==> src/rtl/add_minus_accum.sv <==
// add_minus_accum: valid/ready accumulator stage around a WIDTH-bit add/subtract datapath
// add_minus ports: a, b operands; m 0=add 1=subtract; s sum; c carry out; v signed overflow
// add_minus_accum ports: clk, rst_n (async, active low); in_valid/in_ready with in_b, in_m, in_load;
//   clr_sticky; out_valid/out_ready with acc, c_flag, v_flag, v_sticky
module add_minus #(
  parameter int WIDTH = 4
) (
  input  logic [WIDTH-1:0] a,
  input  logic [WIDTH-1:0] b,
  input  logic             m,
  output logic [WIDTH-1:0] s,
  output logic             c,
  output logic             v
);
  logic [WIDTH-1:0] bx;
  logic [WIDTH-1:0] lo;
  logic [WIDTH:0]   full;
  assign bx   = b ^ {WIDTH{m}};
  // lo[WIDTH-1] is the carry into the MSB
  assign lo   = {1'b0, a[WIDTH-2:0]} + {1'b0, bx[WIDTH-2:0]} + {{(WIDTH-1){1'b0}}, m};
  assign full = {1'b0, a} + {1'b0, bx} + {{WIDTH{1'b0}}, m};
  assign s    = full[WIDTH-1:0];
  assign c    = full[WIDTH];
  assign v    = full[WIDTH] ^ lo[WIDTH-1];
endmodule

module add_minus_accum #(
  parameter int WIDTH = 4
) (
  input  logic             clk,
  input  logic             rst_n,
  input  logic             in_valid,
  output logic             in_ready,
  input  logic [WIDTH-1:0] in_b,
  input  logic             in_m,
  input  logic             in_load,
  input  logic             clr_sticky,
  output logic             out_valid,
  input  logic             out_ready,
  output logic [WIDTH-1:0] acc,
  output logic             c_flag,
  output logic             v_flag,
  output logic             v_sticky
);
  typedef enum logic {IDLE, HOLD} state_t;
  state_t state, state_n;
  logic [WIDTH-1:0] s;
  logic c, v, accept, op_v;
  add_minus #(.WIDTH(WIDTH)) u_add_minus (.a(acc), .b(in_b), .m(in_m), .s(s), .c(c), .v(v));
  assign accept = in_valid & in_ready;
  assign op_v   = accept & ~in_load & v;
  always_ff @(posedge clk or negedge rst_n)
    if (!rst_n) state <= IDLE;
    else state <= state_n;
  always_comb begin
    state_n   = IDLE;
    in_ready  = (state == IDLE) | out_ready;
    out_valid = state == HOLD;
    state_n   = (accept | (out_valid & ~out_ready)) ? HOLD : IDLE;
  end
  always_ff @(posedge clk or negedge rst_n)
    if (!rst_n) begin
      acc      <= '0;
      c_flag   <= 1'b0;
      v_flag   <= 1'b0;
      v_sticky <= 1'b0;
    end else begin
      if (accept) begin
        acc    <= in_load ? in_b : s;
        c_flag <= ~in_load & c;
        v_flag <= ~in_load & v;
      end
      // a coincident overflow outranks the clear
      v_sticky <= (v_sticky & ~clr_sticky) | op_v;
    end
endmodule

==> config.mk <==
export PLATFORM = ihp-sg13g2
export DESIGN_NAME = add_minus_accum
export DESIGN_NICKNAME = d
export VERILOG_FILES = /design/src/rtl/add_minus_accum.sv
export SDC_FILE = /design/constraint.sdc
export NUM_CORES = 1
export LEC_CHECK = 0
export BUFFER_PORTS_ARGS = -buffer_cell sg13g2_buf_4
export CAP_MARGIN = 20
export CORE_AREA = 18 18 81 84
export CTS_BUF_LIST = sg13g2_buf_16
export DETAILED_ROUTE_END_ITERATION = 8
export DIE_AREA = 0 0 99 102
export PLACE_DENSITY_LB_ADDON = 0.3
export SETUP_SLACK_MARGIN = 0.02
export SYNTH_ARGS = -nofsm -noshare
export SYNTH_HDL_FRONTEND = slang
export SYNTH_SLANG_ARGS = --single-unit
export TNS_END_PERCENT = 5
==> constraint.sdc <==
create_clock -name clk -period 2.4 [get_ports clk]
set_clock_uncertainty 0.2 [all_clocks]
set_input_delay 0.6 -clock clk [delete_from_list [all_inputs] [get_ports clk]]
set_output_delay 0.6 -clock clk [all_outputs]
set_load 0.02 [all_outputs]
* Yosys cells after proc, flatten, opt, wreduce, memory -nomap -nowiden
Cells that the tools add are included.
Storage, ports and cells: input bits 11, bits in registers 8
Operators by class: muxes and demuxes 2, add/sub/neg operators 4, bitwise gates (word level) 16
Operators with widths (count):
- AND 1 bit | 7
- adder 4 x 4 -> 5 bit | 1
- adder 5 x 1 -> 5 bit | 1
- adder 3 x 3 -> 4 bit | 1
- adder 4 x 1 -> 4 bit | 1
- 2-to-1 mux 4 bit | 1
- inverter 1 bit | 4
- bitwise XOR 4 bit | 1
- OR 1 bit | 3
- 2-to-1 mux 1 bit | 1
- bitwise XOR 1 bit | 1

* Depth between registers and ports, before layout
Gate-level depths: netlist of run 1.
depth after elaboration 6, gate-level depth with buffers 7, gate-level depth less buffers 6

* Cells and area by module
From an unflattened synthesis of run 1, not the netlist that was laid out.
Second synthesis, totals: cells, all modules 107, area total of the unflattened synthesis 1498.7 sq um
By module, submodules not included:
- add_minus | sequential area each 0.0 sq um, instances 1, area each 849.1 sq um, cells each 81
- add_minus_accum | sequential area each 391.9 sq um, instances 1, area each 649.6 sq um, cells each 26

* Worst setup path before layout of run 1
No wires, ideal clock.
path type input port to flip-flop, start in in_b[1], end reg acc[3], slack 0.679 ns, required time 2.062 ns, arrival time 1.383 ns, path buffers 1, stages on the path 7, cells stage by stage buf_8 -> or2_2 -> a21oi_2 -> or4_1 -> a21oi_2 -> or4_1 -> a221oi_1
Between the ends: cells in the longest elaborated chain, start to end 4
RTL lines:
- from (decl) | RTL line 34 | input logic [WIDTH-1:0] in_b,
- bitwise XOR 4 bit | RTL line 18 | assign bx = b ^ {WIDTH{m}};
- adder 4 x 4 -> 5 bit | RTL line 21 | assign full = {1'b0, a} + {1'b0, bx} + {{WIDTH{1'b0}}, m};
- adder 5 x 1 -> 5 bit | RTL line 21
- 2-to-1 mux 4 bit | RTL line 69 | acc <= in_load ? in_b : s;
- to (signal assigned) | RTL line 69
- to (decl) | RTL line 40 | output logic [WIDTH-1:0] acc,
Every way passes these cells. A chain may end at the register's enable or synchronous reset.

* Final worst setup path of run 1
start in in_m, end reg acc[3]
Between the ends: cells in the longest elaborated chain, start to end 4
RTL lines:
- from (decl) | RTL line 35 | input logic in_m,
- bitwise XOR 4 bit | RTL line 18
- adder 4 x 4 -> 5 bit | RTL line 21
- adder 5 x 1 -> 5 bit (*) | RTL line 21
- 2-to-1 mux 4 bit (*) | RTL line 69
Every way passes the cells marked *; elsewhere a longest branch is shown, timed or not.

==> flow_results.xml, run 1 <==
<?xml version="1.0" encoding="UTF-8"?>
<metrics>
  <group name="outcome">
    <metric name="run_status" unit="">complete, no violations</metric>
  </group>
  <group name="floorplan">
    <metric name="start_util" unit="">0.346</metric>
    <metric name="rows" unit="">17</metric>
    <metric name="core" unit="sq um">4010</metric>
    <metric name="top_level_ports" unit="">20</metric>
    <metric name="die_height" unit="microns">102</metric>
    <metric name="floorplan.die_area" unit="sq um">10100</metric>
    <metric name="die-width" unit="microns">99</metric>
    <metric name="number_of_well_taps" unit="">0</metric>
  </group>
  <group name="worst_setup_path">
    <metric name="ff2ff_setup_slack" unit="ps">860</metric>
    <metric name="cpMostUsedCell" unit="">or4_1</metric>
    <metric name="arrival" unit="ps">1650</metric>
    <metric name="setup.worst_path.class" unit="">input port to flip-flop</metric>
    <metric name="r2r_cells" unit="">7</metric>
    <metric name="crit_fanout" unit="">7</metric>
    <metric name="critical_path.slowest_cell" unit="">or4_1</metric>
    <metric name="worstSetupEndpointType" unit="">flip-flop</metric>
    <metric name="critical_path.reg2reg.endpoint" unit="">acc[3]</metric>
    <metric name="worst_path_cell_trace" unit="">buf_4 &gt; buf_1 &gt; nand3b_1 &gt; a21oi_1 &gt; or4_1 &gt; a21oi_2 &gt; or4_1 &gt; a221oi_1</metric>
    <metric name="regToRegStartpoint" unit="">acc[1]</metric>
    <metric name="critPathRequiredTime" unit="ps">2180</metric>
    <metric name="cp-start-kind" unit="">input port</metric>
    <metric name="slowest_delay" unit="ps">210</metric>
  </group>
  <group name="synthesis">
    <metric name="ys_warn_count" unit="">1</metric>
    <metric name="ys_top_cells_by_area" unit="">dfrbpq_1 28%, o21ai_1 7.8%, a21oi_1 7.2%, a21oi_2 5.2%, buf_8 5.1%</metric>
    <metric name="synth_ff_type" unit="">dfrbpq_1</metric>
    <metric name="synthDominantCellAreaShare" unit="">0.282</metric>
    <metric name="synth.net_count" unit="">113</metric>
    <metric name="synth.most_common_cell" unit="">o21ai_1</metric>
    <metric name="synth_cell_type_count" unit="">30</metric>
    <metric name="synth-seq-cells" unit="">8</metric>
    <metric name="synth.top_cells.by_count" unit="">12 x o21ai_1, 11 x a21oi_1, 9 x nand2_1, 8 x dfrbpq_1, 7 x nand2b_1</metric>
    <metric name="synthDominantAreaCellType" unit="">dfrbpq_1</metric>
    <metric name="postSynthCellCount" unit="">102</metric>
    <metric name="ys_seq_area_frac" unit="">0.282</metric>
    <metric name="post_synth_instance_area" unit="sq um">1390</metric>
    <metric name="syn_area_per_cell" unit="sq um">13.6</metric>
  </group>
  <group name="drt">
    <metric name="metal3_wl" unit="microns">1190</metric>
    <metric name="route.antenna.remaining_nets" unit="">0</metric>
    <metric name="routed-via-count" unit="">759</metric>
    <metric name="total_wire_length_after_detailed_routing" unit="microns">2650</metric>
    <metric name="initial_drt_markers" unit="">28</metric>
    <metric name="wirelength_metal2" unit="microns">1460</metric>
    <metric name="detail_route.drc_violations" unit="">0</metric>
    <metric name="wl_per_cell" unit="microns">21.2</metric>
    <metric name="metal4RoutedLength" unit="microns">0</metric>
    <metric name="drt_first_pass_iters" unit="">4</metric>
    <metric name="vias_per_cell" unit="">6.07</metric>
  </group>
  <group name="cells_and_area">
    <metric name="diodes" unit="">0</metric>
    <metric name="flow.area_growth_from_synthesis" unit="%">26.7</metric>
    <metric name="final_nets" unit="">138</metric>
    <metric name="final_layout_size_suffix_gt1_frac" unit="">0.264</metric>
  </group>
  <group name="grt">
    <metric name="grtUsagemetal4" unit="">0</metric>
    <metric name="grtUsagemetal2" unit="">0.101</metric>
    <metric name="gr-usage-all-layers" unit="">0.0405</metric>
    <metric name="grt_use_metal3" unit="">0.0647</metric>
    <metric name="initial_antenna_violation_count" unit="">0</metric>
    <metric name="grt-ovfl-total" unit="">0</metric>
    <metric name="busiest_layer" unit="">Metal2</metric>
    <metric name="grt_pass1_vias" unit="">800</metric>
    <metric name="grt_max_degree" unit="">9</metric>
    <metric name="wire_length_of_the_first_global_routing_pass" unit="microns">4630</metric>
  </group>
  <group name="power">
    <metric name="switching_share" unit="">0.262</metric>
    <metric name="cell_internal_pwr" unit="uW">502</metric>
    <metric name="powerDensity" unit="nW/um^2">387</metric>
    <metric name="power.static_leakage" unit="nW">150</metric>
    <metric name="pwr-share-comb" unit="">0.314</metric>
    <metric name="sequential_power_share" unit="">0.352</metric>
    <metric name="vdd_drop_max" unit="V">0.000789</metric>
    <metric name="power.switching" unit="uW">178</metric>
    <metric name="pwr-share-clk" unit="">0.333</metric>
  </group>
  <group name="timing">
    <metric name="setup_violations" unit="">0</metric>
    <metric name="achievable-frequency" unit="MHz">533</metric>
    <metric name="fin_tns_setup" unit="ps">0</metric>
    <metric name="tightest_slew" unit="ps">201</metric>
    <metric name="maxSlewHeadroom" unit="">0.920</metric>
    <metric name="rsz0062_at_grt" unit="">no</metric>
    <metric name="pins_over_their_fanout_limit" unit="">0</metric>
    <metric name="final_min_period_over_clock_period" unit="">0.782</metric>
    <metric name="whs" unit="ps">84.8</metric>
    <metric name="period_minus_slack" unit="ps">1880</metric>
    <metric name="final-hold-violation-count" unit="">0</metric>
    <metric name="timing_max_transition_violations_final" unit="">0</metric>
  </group>
  <group name="clock_tree">
    <metric name="clk_transition_reported_paths" unit="ps">20</metric>
    <metric name="numCtsBuffers" unit="">3</metric>
    <metric name="htreeDepth" unit="">1</metric>
    <metric name="tritoncts" unit="">built</metric>
    <metric name="postCtsSetupBuffers" unit="">0</metric>
    <metric name="clockBufferDepth" unit="">2</metric>
    <metric name="cts_resized" unit="">0</metric>
    <metric name="cts_num_sinks" unit="">8</metric>
    <metric name="cts.hold.buffers_added" unit="">0</metric>
    <metric name="root_buffer" unit="">buf_16</metric>
    <metric name="insertion_delay" unit="ps">120</metric>
  </group>
  <group name="hold_path">
    <metric name="hold_end" unit="">v_flag</metric>
    <metric name="worstHoldStart" unit="">v_flag</metric>
    <metric name="hold_depth" unit="">2</metric>
    <metric name="min-delay-path-class" unit="">flip-flop to flip-flop</metric>
  </group>
  <group name="place">
    <metric name="dp_hpwl" unit="microns">2230</metric>
    <metric name="place.port_buffers" unit="">19</metric>
    <metric name="gp_routability_congestion" unit="">0.471</metric>
  </group>
  <group name="run">
    <metric name="drv.max_cap_violation_count" unit="">0</metric>
  </group>
</metrics>
==> cell families after synthesis <==
group                     synth area share
xor gates and xnor gates            0.0314
buffers and inverters               0.0850
DFF                                  0.282
and+or+nand+nor                      0.316
muxes                               0.0261
AOI/OAI and AO/OA                    0.259
==> sequential cells by signal, indices dropped and copies added, names as in the netlist <==
register,cells
out_valid,1
c_flag,1
acc,4
v_sticky,1
v_flag,1
==> per-stage QoR <==
| stage | utilization | worst slack [ps] | instances | cell area [sq um] | total power, mW |
|---|---|---|---|---|---|
| after detailed placement | 0.405 | 421 | 122 | 1620 | 0.456 |
| after floorplan | - | 679 | 102 | 1390 | 0.387 |
| after global routing | 0.438 | 456 | 125 | 1760 | 0.720 |
| final | 0.438 | 524 | 125 | 1760 | 0.680 |
| after CTS | 0.438 | 543 | 125 | 1760 | 0.685 |
| after global placement | 0.405 | 419 | 122 | 1620 | 0.453 |
==> how the worst max path moves through the flow <==
stage,startpoint,endpoint,slack (ps),cells after the start
6_report,in_m,acc[3],520,8
3_5_place_dp,in_m,acc[3],420,8
4_1_cts,in_m,acc[3],540,8
2_1_floorplan,in_b[1],acc[3],680,7
5_1_grt,in_m,acc[3],460,8
3_3_place_gp,in_m,acc[3],420,8
==> layer usage <==
metal,up-vias,part of all wire
Metal1,415,-
Metal3,0,0.45
Metal2,344,0.55
Metal4,0,0
Metal5,-,0
==> power groups by stage <==
stage | logic, mW | clock network (mW) | registers, mW
6_report | 0.214 | 0.227 | 0.240
2_1_floorplan | 0.137 | 0 | 0.250
3_3_place_gp | 0.212 | 0 | 0.241
4_1_cts | 0.215 | 0.229 | 0.240
3_5_place_dp | 0.215 | 0 | 0.241
5_1_grt | 0.237 | 0.238 | 0.245
==> placed cells by master (no fill, tap or decap), types with 5 or more instances in the layout <==
master / instances
dfrbpq_1: 8
a21oi_1: 11
a21oi_2: 5
buf_1: 6
nand2b_1: 7
inv_1: 6
o21ai_1: 12
nand2_1: 9
buf_4: 19
==> layout make-up <==
type / instances / area (sq um)
Inverter: 6 / 32.7
Sequential cell: 8 / 392
Multi-Input combinational cell: 83 / 878
Timing Repair Buffer: 25 / 319
Clock buffer: 3 / 136
Fill cell: 262 / 2250
==> worst max-delay path, delay by kind of cell <==
family / cells / cell delay (ps)
AO/OA/AOI/OAI: 3 / 330
buffers and inverters: 2 / 250
AND/OR/NAND/NOR: 3 / 480
No activity file was read; power rests on OpenSTA's default activity.
==> run 2, diff against run 1 <==
--- a/config.mk
+++ b/config.mk
@@ -5,6 +5,7 @@
 export SDC_FILE = /design/constraint.sdc
 export NUM_CORES = 1
 export LEC_CHECK = 0
+export ABC_AREA = 1
 export BUFFER_PORTS_ARGS = -buffer_cell sg13g2_buf_4
 export CAP_MARGIN = 20
 export CORE_AREA = 18 18 81 84
==> constraint.sdc (replaced) <==
create_clock -name clk -period 1.64 [get_ports clk]
set_clock_uncertainty 0.2 [all_clocks]
set_input_delay 0.41 -clock clk [delete_from_list [all_inputs] [get_ports clk]]
set_output_delay 0.41 -clock clk [all_outputs]
set_load 0.02 [all_outputs]
==> run 2 against run 1 <==
Against the previous run:
- synthesized cell count down 38%
- critical path depth increased by 1
- sequential power up 43%
- clock-buffer cell count stayed put
- clock power rose by 45%
- critical endpoint is now v_sticky
- cell count shrank 32%
- die area unchanged
- largest cell class unchanged
- setup slack got worse by 220 ps
- first-iteration DRC count is 54% lower
- sequential share of layout area is 8.0 points higher
==> flow_results.xml, run 2 <==
<?xml version="1.0" encoding="UTF-8"?>
<metrics>
  <group name="place">
    <metric name="gp_routability_congestion" unit="">0.454</metric>
    <metric name="place.port_buffers" unit="">19</metric>
    <metric name="dpl_worst_slack" unit="ps">182</metric>
    <metric name="placed_area" unit="sq um">1160</metric>
    <metric name="dp_hpwl" unit="microns">1610</metric>
  </group>
  <group name="synthesis">
    <metric name="synthDominantCellAreaShare" unit="">0.444</metric>
    <metric name="synth_cell_type_count" unit="">16</metric>
    <metric name="ys_seq_area_frac" unit="">0.444</metric>
    <metric name="post_synth_instance_area" unit="sq um">884</metric>
    <metric name="synth-seq-cells" unit="">8</metric>
    <metric name="postSynthCellCount" unit="">63</metric>
    <metric name="synth.net_count" unit="">74</metric>
    <metric name="ys_top_cells_by_area" unit="">dfrbpq_1 44%, nand2_1 14%, xnor2_1 6.6%, nand3_1 4.1%, nor2_2 3.7%</metric>
    <metric name="ys_warn_count" unit="">1</metric>
    <metric name="synth_ff_type" unit="">dfrbpq_1</metric>
    <metric name="synthDominantAreaCellType" unit="">dfrbpq_1</metric>
    <metric name="syn_area_per_cell" unit="sq um">14.0</metric>
    <metric name="synth.top_cells.by_count" unit="">17 x nand2_1, 8 x dfrbpq_1, 5 x inv_1</metric>
    <metric name="synth.most_common_cell" unit="">nand2_1</metric>
  </group>
  <group name="worst_setup_path">
    <metric name="slowest_delay" unit="ps">160</metric>
    <metric name="critPathRequiredTime" unit="ps">1440</metric>
    <metric name="crit_fanout" unit="">4</metric>
    <metric name="worstSetupEndpointType" unit="">flip-flop</metric>
    <metric name="arrival" unit="ps">1140</metric>
    <metric name="cp-start-kind" unit="">input port</metric>
    <metric name="cpMostUsedCell" unit="">nor2_2</metric>
    <metric name="setup.worst_path.class" unit="">input port to flip-flop</metric>
    <metric name="critical_path.slowest_cell" unit="">o21ai_1</metric>
    <metric name="worst_path_cell_trace" unit="">buf_4 &gt; inv_2 &gt; o21ai_1 &gt; a21oi_2 &gt; nor2_2 &gt; nor2_2 &gt; nand2_2 &gt; nand3_1 &gt; nand2_1</metric>
  </group>
  <group name="cells_and_area">
    <metric name="diodes" unit="">0</metric>
    <metric name="largest_register_ffs" unit="">4</metric>
    <metric name="final_nets" unit="">98</metric>
    <metric name="max_flop_register" unit="">acc</metric>
    <metric name="mostFrequentLayoutCells" unit="">19 x buf_4, 17 x nand2_1, 8 x dfrbpq_1, 5 x inv_1</metric>
    <metric name="flow.area_growth_from_synthesis" unit="%">46.6</metric>
    <metric name="layout.cells.most_common" unit="">buf_4</metric>
    <metric name="design_area" unit="sq um">1300</metric>
    <metric name="final_layout_size_suffix_gt1_frac" unit="">0.341</metric>
  </group>
  <group name="clock_tree">
    <metric name="root_buffer" unit="">buf_16</metric>
    <metric name="htreeDepth" unit="">1</metric>
    <metric name="cts_num_sinks" unit="">8</metric>
    <metric name="cts.hold.buffers_added" unit="">0</metric>
    <metric name="clk_transition_reported_paths" unit="ps">20</metric>
    <metric name="tritoncts" unit="">built</metric>
    <metric name="insertion_delay" unit="ps">120</metric>
    <metric name="numCtsBuffers" unit="">3</metric>
    <metric name="cts_resized" unit="">0</metric>
    <metric name="clockBufferDepth" unit="">2</metric>
    <metric name="postCtsSetupBuffers" unit="">0</metric>
  </group>
  <group name="floorplan">
    <metric name="die-width" unit="microns">99</metric>
    <metric name="start_util" unit="">0.220</metric>
    <metric name="die_height" unit="microns">102</metric>
    <metric name="number_of_well_taps" unit="">0</metric>
    <metric name="rows" unit="">17</metric>
    <metric name="floorplan.die_area" unit="sq um">10100</metric>
    <metric name="core" unit="sq um">4010</metric>
    <metric name="top_level_ports" unit="">20</metric>
  </group>
  <group name="grt">
    <metric name="grt_max_degree" unit="">9</metric>
    <metric name="initial_antenna_violation_count" unit="">0</metric>
    <metric name="wire_length_of_the_first_global_routing_pass" unit="microns">2960</metric>
    <metric name="gr-usage-all-layers" unit="">0.0274</metric>
    <metric name="grt_pass1_vias" unit="">460</metric>
    <metric name="grt-ovfl-total" unit="">0</metric>
  </group>
  <group name="timing">
    <metric name="rsz0062_at_grt" unit="">no</metric>
    <metric name="timing_max_transition_violations_final" unit="">0</metric>
    <metric name="period_minus_slack" unit="ps">1340</metric>
    <metric name="pins_over_their_fanout_limit" unit="">0</metric>
    <metric name="final-hold-violation-count" unit="">0</metric>
    <metric name="maxSlewHeadroom" unit="">0.929</metric>
    <metric name="fin_tns_setup" unit="ps">0</metric>
    <metric name="achievable-frequency" unit="MHz">748</metric>
    <metric name="setup_violations" unit="">0</metric>
    <metric name="tightest_slew" unit="ps">179</metric>
    <metric name="post-route-worst-setup-slack" unit="ps">303</metric>
    <metric name="final_min_period_over_clock_period" unit="">0.815</metric>
  </group>
  <group name="drt">
    <metric name="wl_per_cell" unit="microns">21.8</metric>
    <metric name="vias_per_cell" unit="">5.06</metric>
    <metric name="drt_first_pass_iters" unit="">2</metric>
    <metric name="initial_drt_markers" unit="">13</metric>
    <metric name="wirelength_metal2" unit="microns">973</metric>
    <metric name="metal3_wl" unit="microns">879</metric>
    <metric name="metal4RoutedLength" unit="microns">0</metric>
    <metric name="route.antenna.remaining_nets" unit="">0</metric>
    <metric name="detail_route.drc_violations" unit="">0</metric>
    <metric name="routed-via-count" unit="">430</metric>
    <metric name="total_wire_length_after_detailed_routing" unit="microns">1850</metric>
  </group>
  <group name="hold_path">
    <metric name="min-delay-path-class" unit="">flip-flop to flip-flop</metric>
  </group>
  <group name="power">
    <metric name="powerDensity" unit="nW/um^2">684</metric>
    <metric name="power.static_leakage" unit="nW">178</metric>
    <metric name="vdd_drop_max" unit="V">0.00174</metric>
  </group>
  <group name="run">
    <metric name="drv.max_cap_violation_count" unit="">0</metric>
  </group>
  <group name="outcome">
    <metric name="run_status" unit="">complete, no violations</metric>
  </group>
</metrics>
-- run 2: cell types whose count changed after synthesis, moves of 3 or more --
cell	change
a21oi_1	-11
o21ai_1	-9
nand2_1	+8
a21oi_2	-4
nand2b_1	-4
nor3_1	-4
buf_8	-3
nor2_2	+3
or2_1	-3
-- run 2: metrics by stage --
| stage | util | hold slack [ps] | cells | total power [mW] |
|---|---|---|---|---|
| 2_1_floorplan | - | 130 | 63 | 0.464 |
| 3_3_place_gp | 0.289 | 88.0 | 82 | 0.559 |
| 3_5_place_dp | 0.289 | 92.2 | 82 | 0.561 |
| 4_1_cts | 0.323 | 99.8 | 85 | 0.895 |
| 5_1_grt | 0.323 | 120 | 85 | 0.926 |
| 6_report | 0.323 | 99.1 | 85 | 0.886 |
-- run 2: cells by family after synthesis --
family / Yosys count / share of synthesized area
DFF: 8 / 0.444
buffers and inverters: 6 / 0.0390
xor gates and xnor gates: 5 / 0.0821
AOI/OAI and AO/OA: 7 / 0.0841
and+or+nand+nor: 37 / 0.351
-- run 2: area by class of cell --
cell class | instances | area (sq um)
Fill cell | 272 | 2710
Multi-Input combinational cell | 49 | 457
Sequential cell | 8 | 392
Timing Repair Buffer | 19 | 276
Clock buffer | 3 | 136
Inverter | 6 | 34.5
-- run 2: metal layers --
| layer | vias to the layer above | part of all wire | track usage |
|---|---|---|---|
| Metal4 | 0 | 0 | 0 |
| Metal2 | 176 | 0.53 | 0.0672 |
| Metal1 | 254 | - | - |
| Metal3 | 0 | 0.47 | 0.0446 |
| Metal5 | - | 0 | 0 |
-- run 2: worst max-delay path, delay by kind of cell --
family	cells	cell delay, ps
simple gates	5	340
buf+inv	2	120
compound gates	2	280
-- run 2: path summary, 6_finish.rpt --
kind / slack [ps] / startpoint / cells after the start / to
max: 300 / in_m / 9 / v_sticky
min in group asynchronous: 310 / rst_n / 1 / v_flag
max in group asynchronous: 910 / rst_n / 1 / c_flag
min: 100 / c_flag / 2 / c_flag
min reg2reg: 100 / c_flag / 2 / c_flag
max reg2reg: 530 / acc[0] / 8 / v_sticky
-- run 2: power by group --
part	total (mW)	switching (mW)	internal, mW
Clock	0.330	0.0647	0.265
Combinational	0.212	0.110	0.102
Sequential	0.344	0.0219	0.322
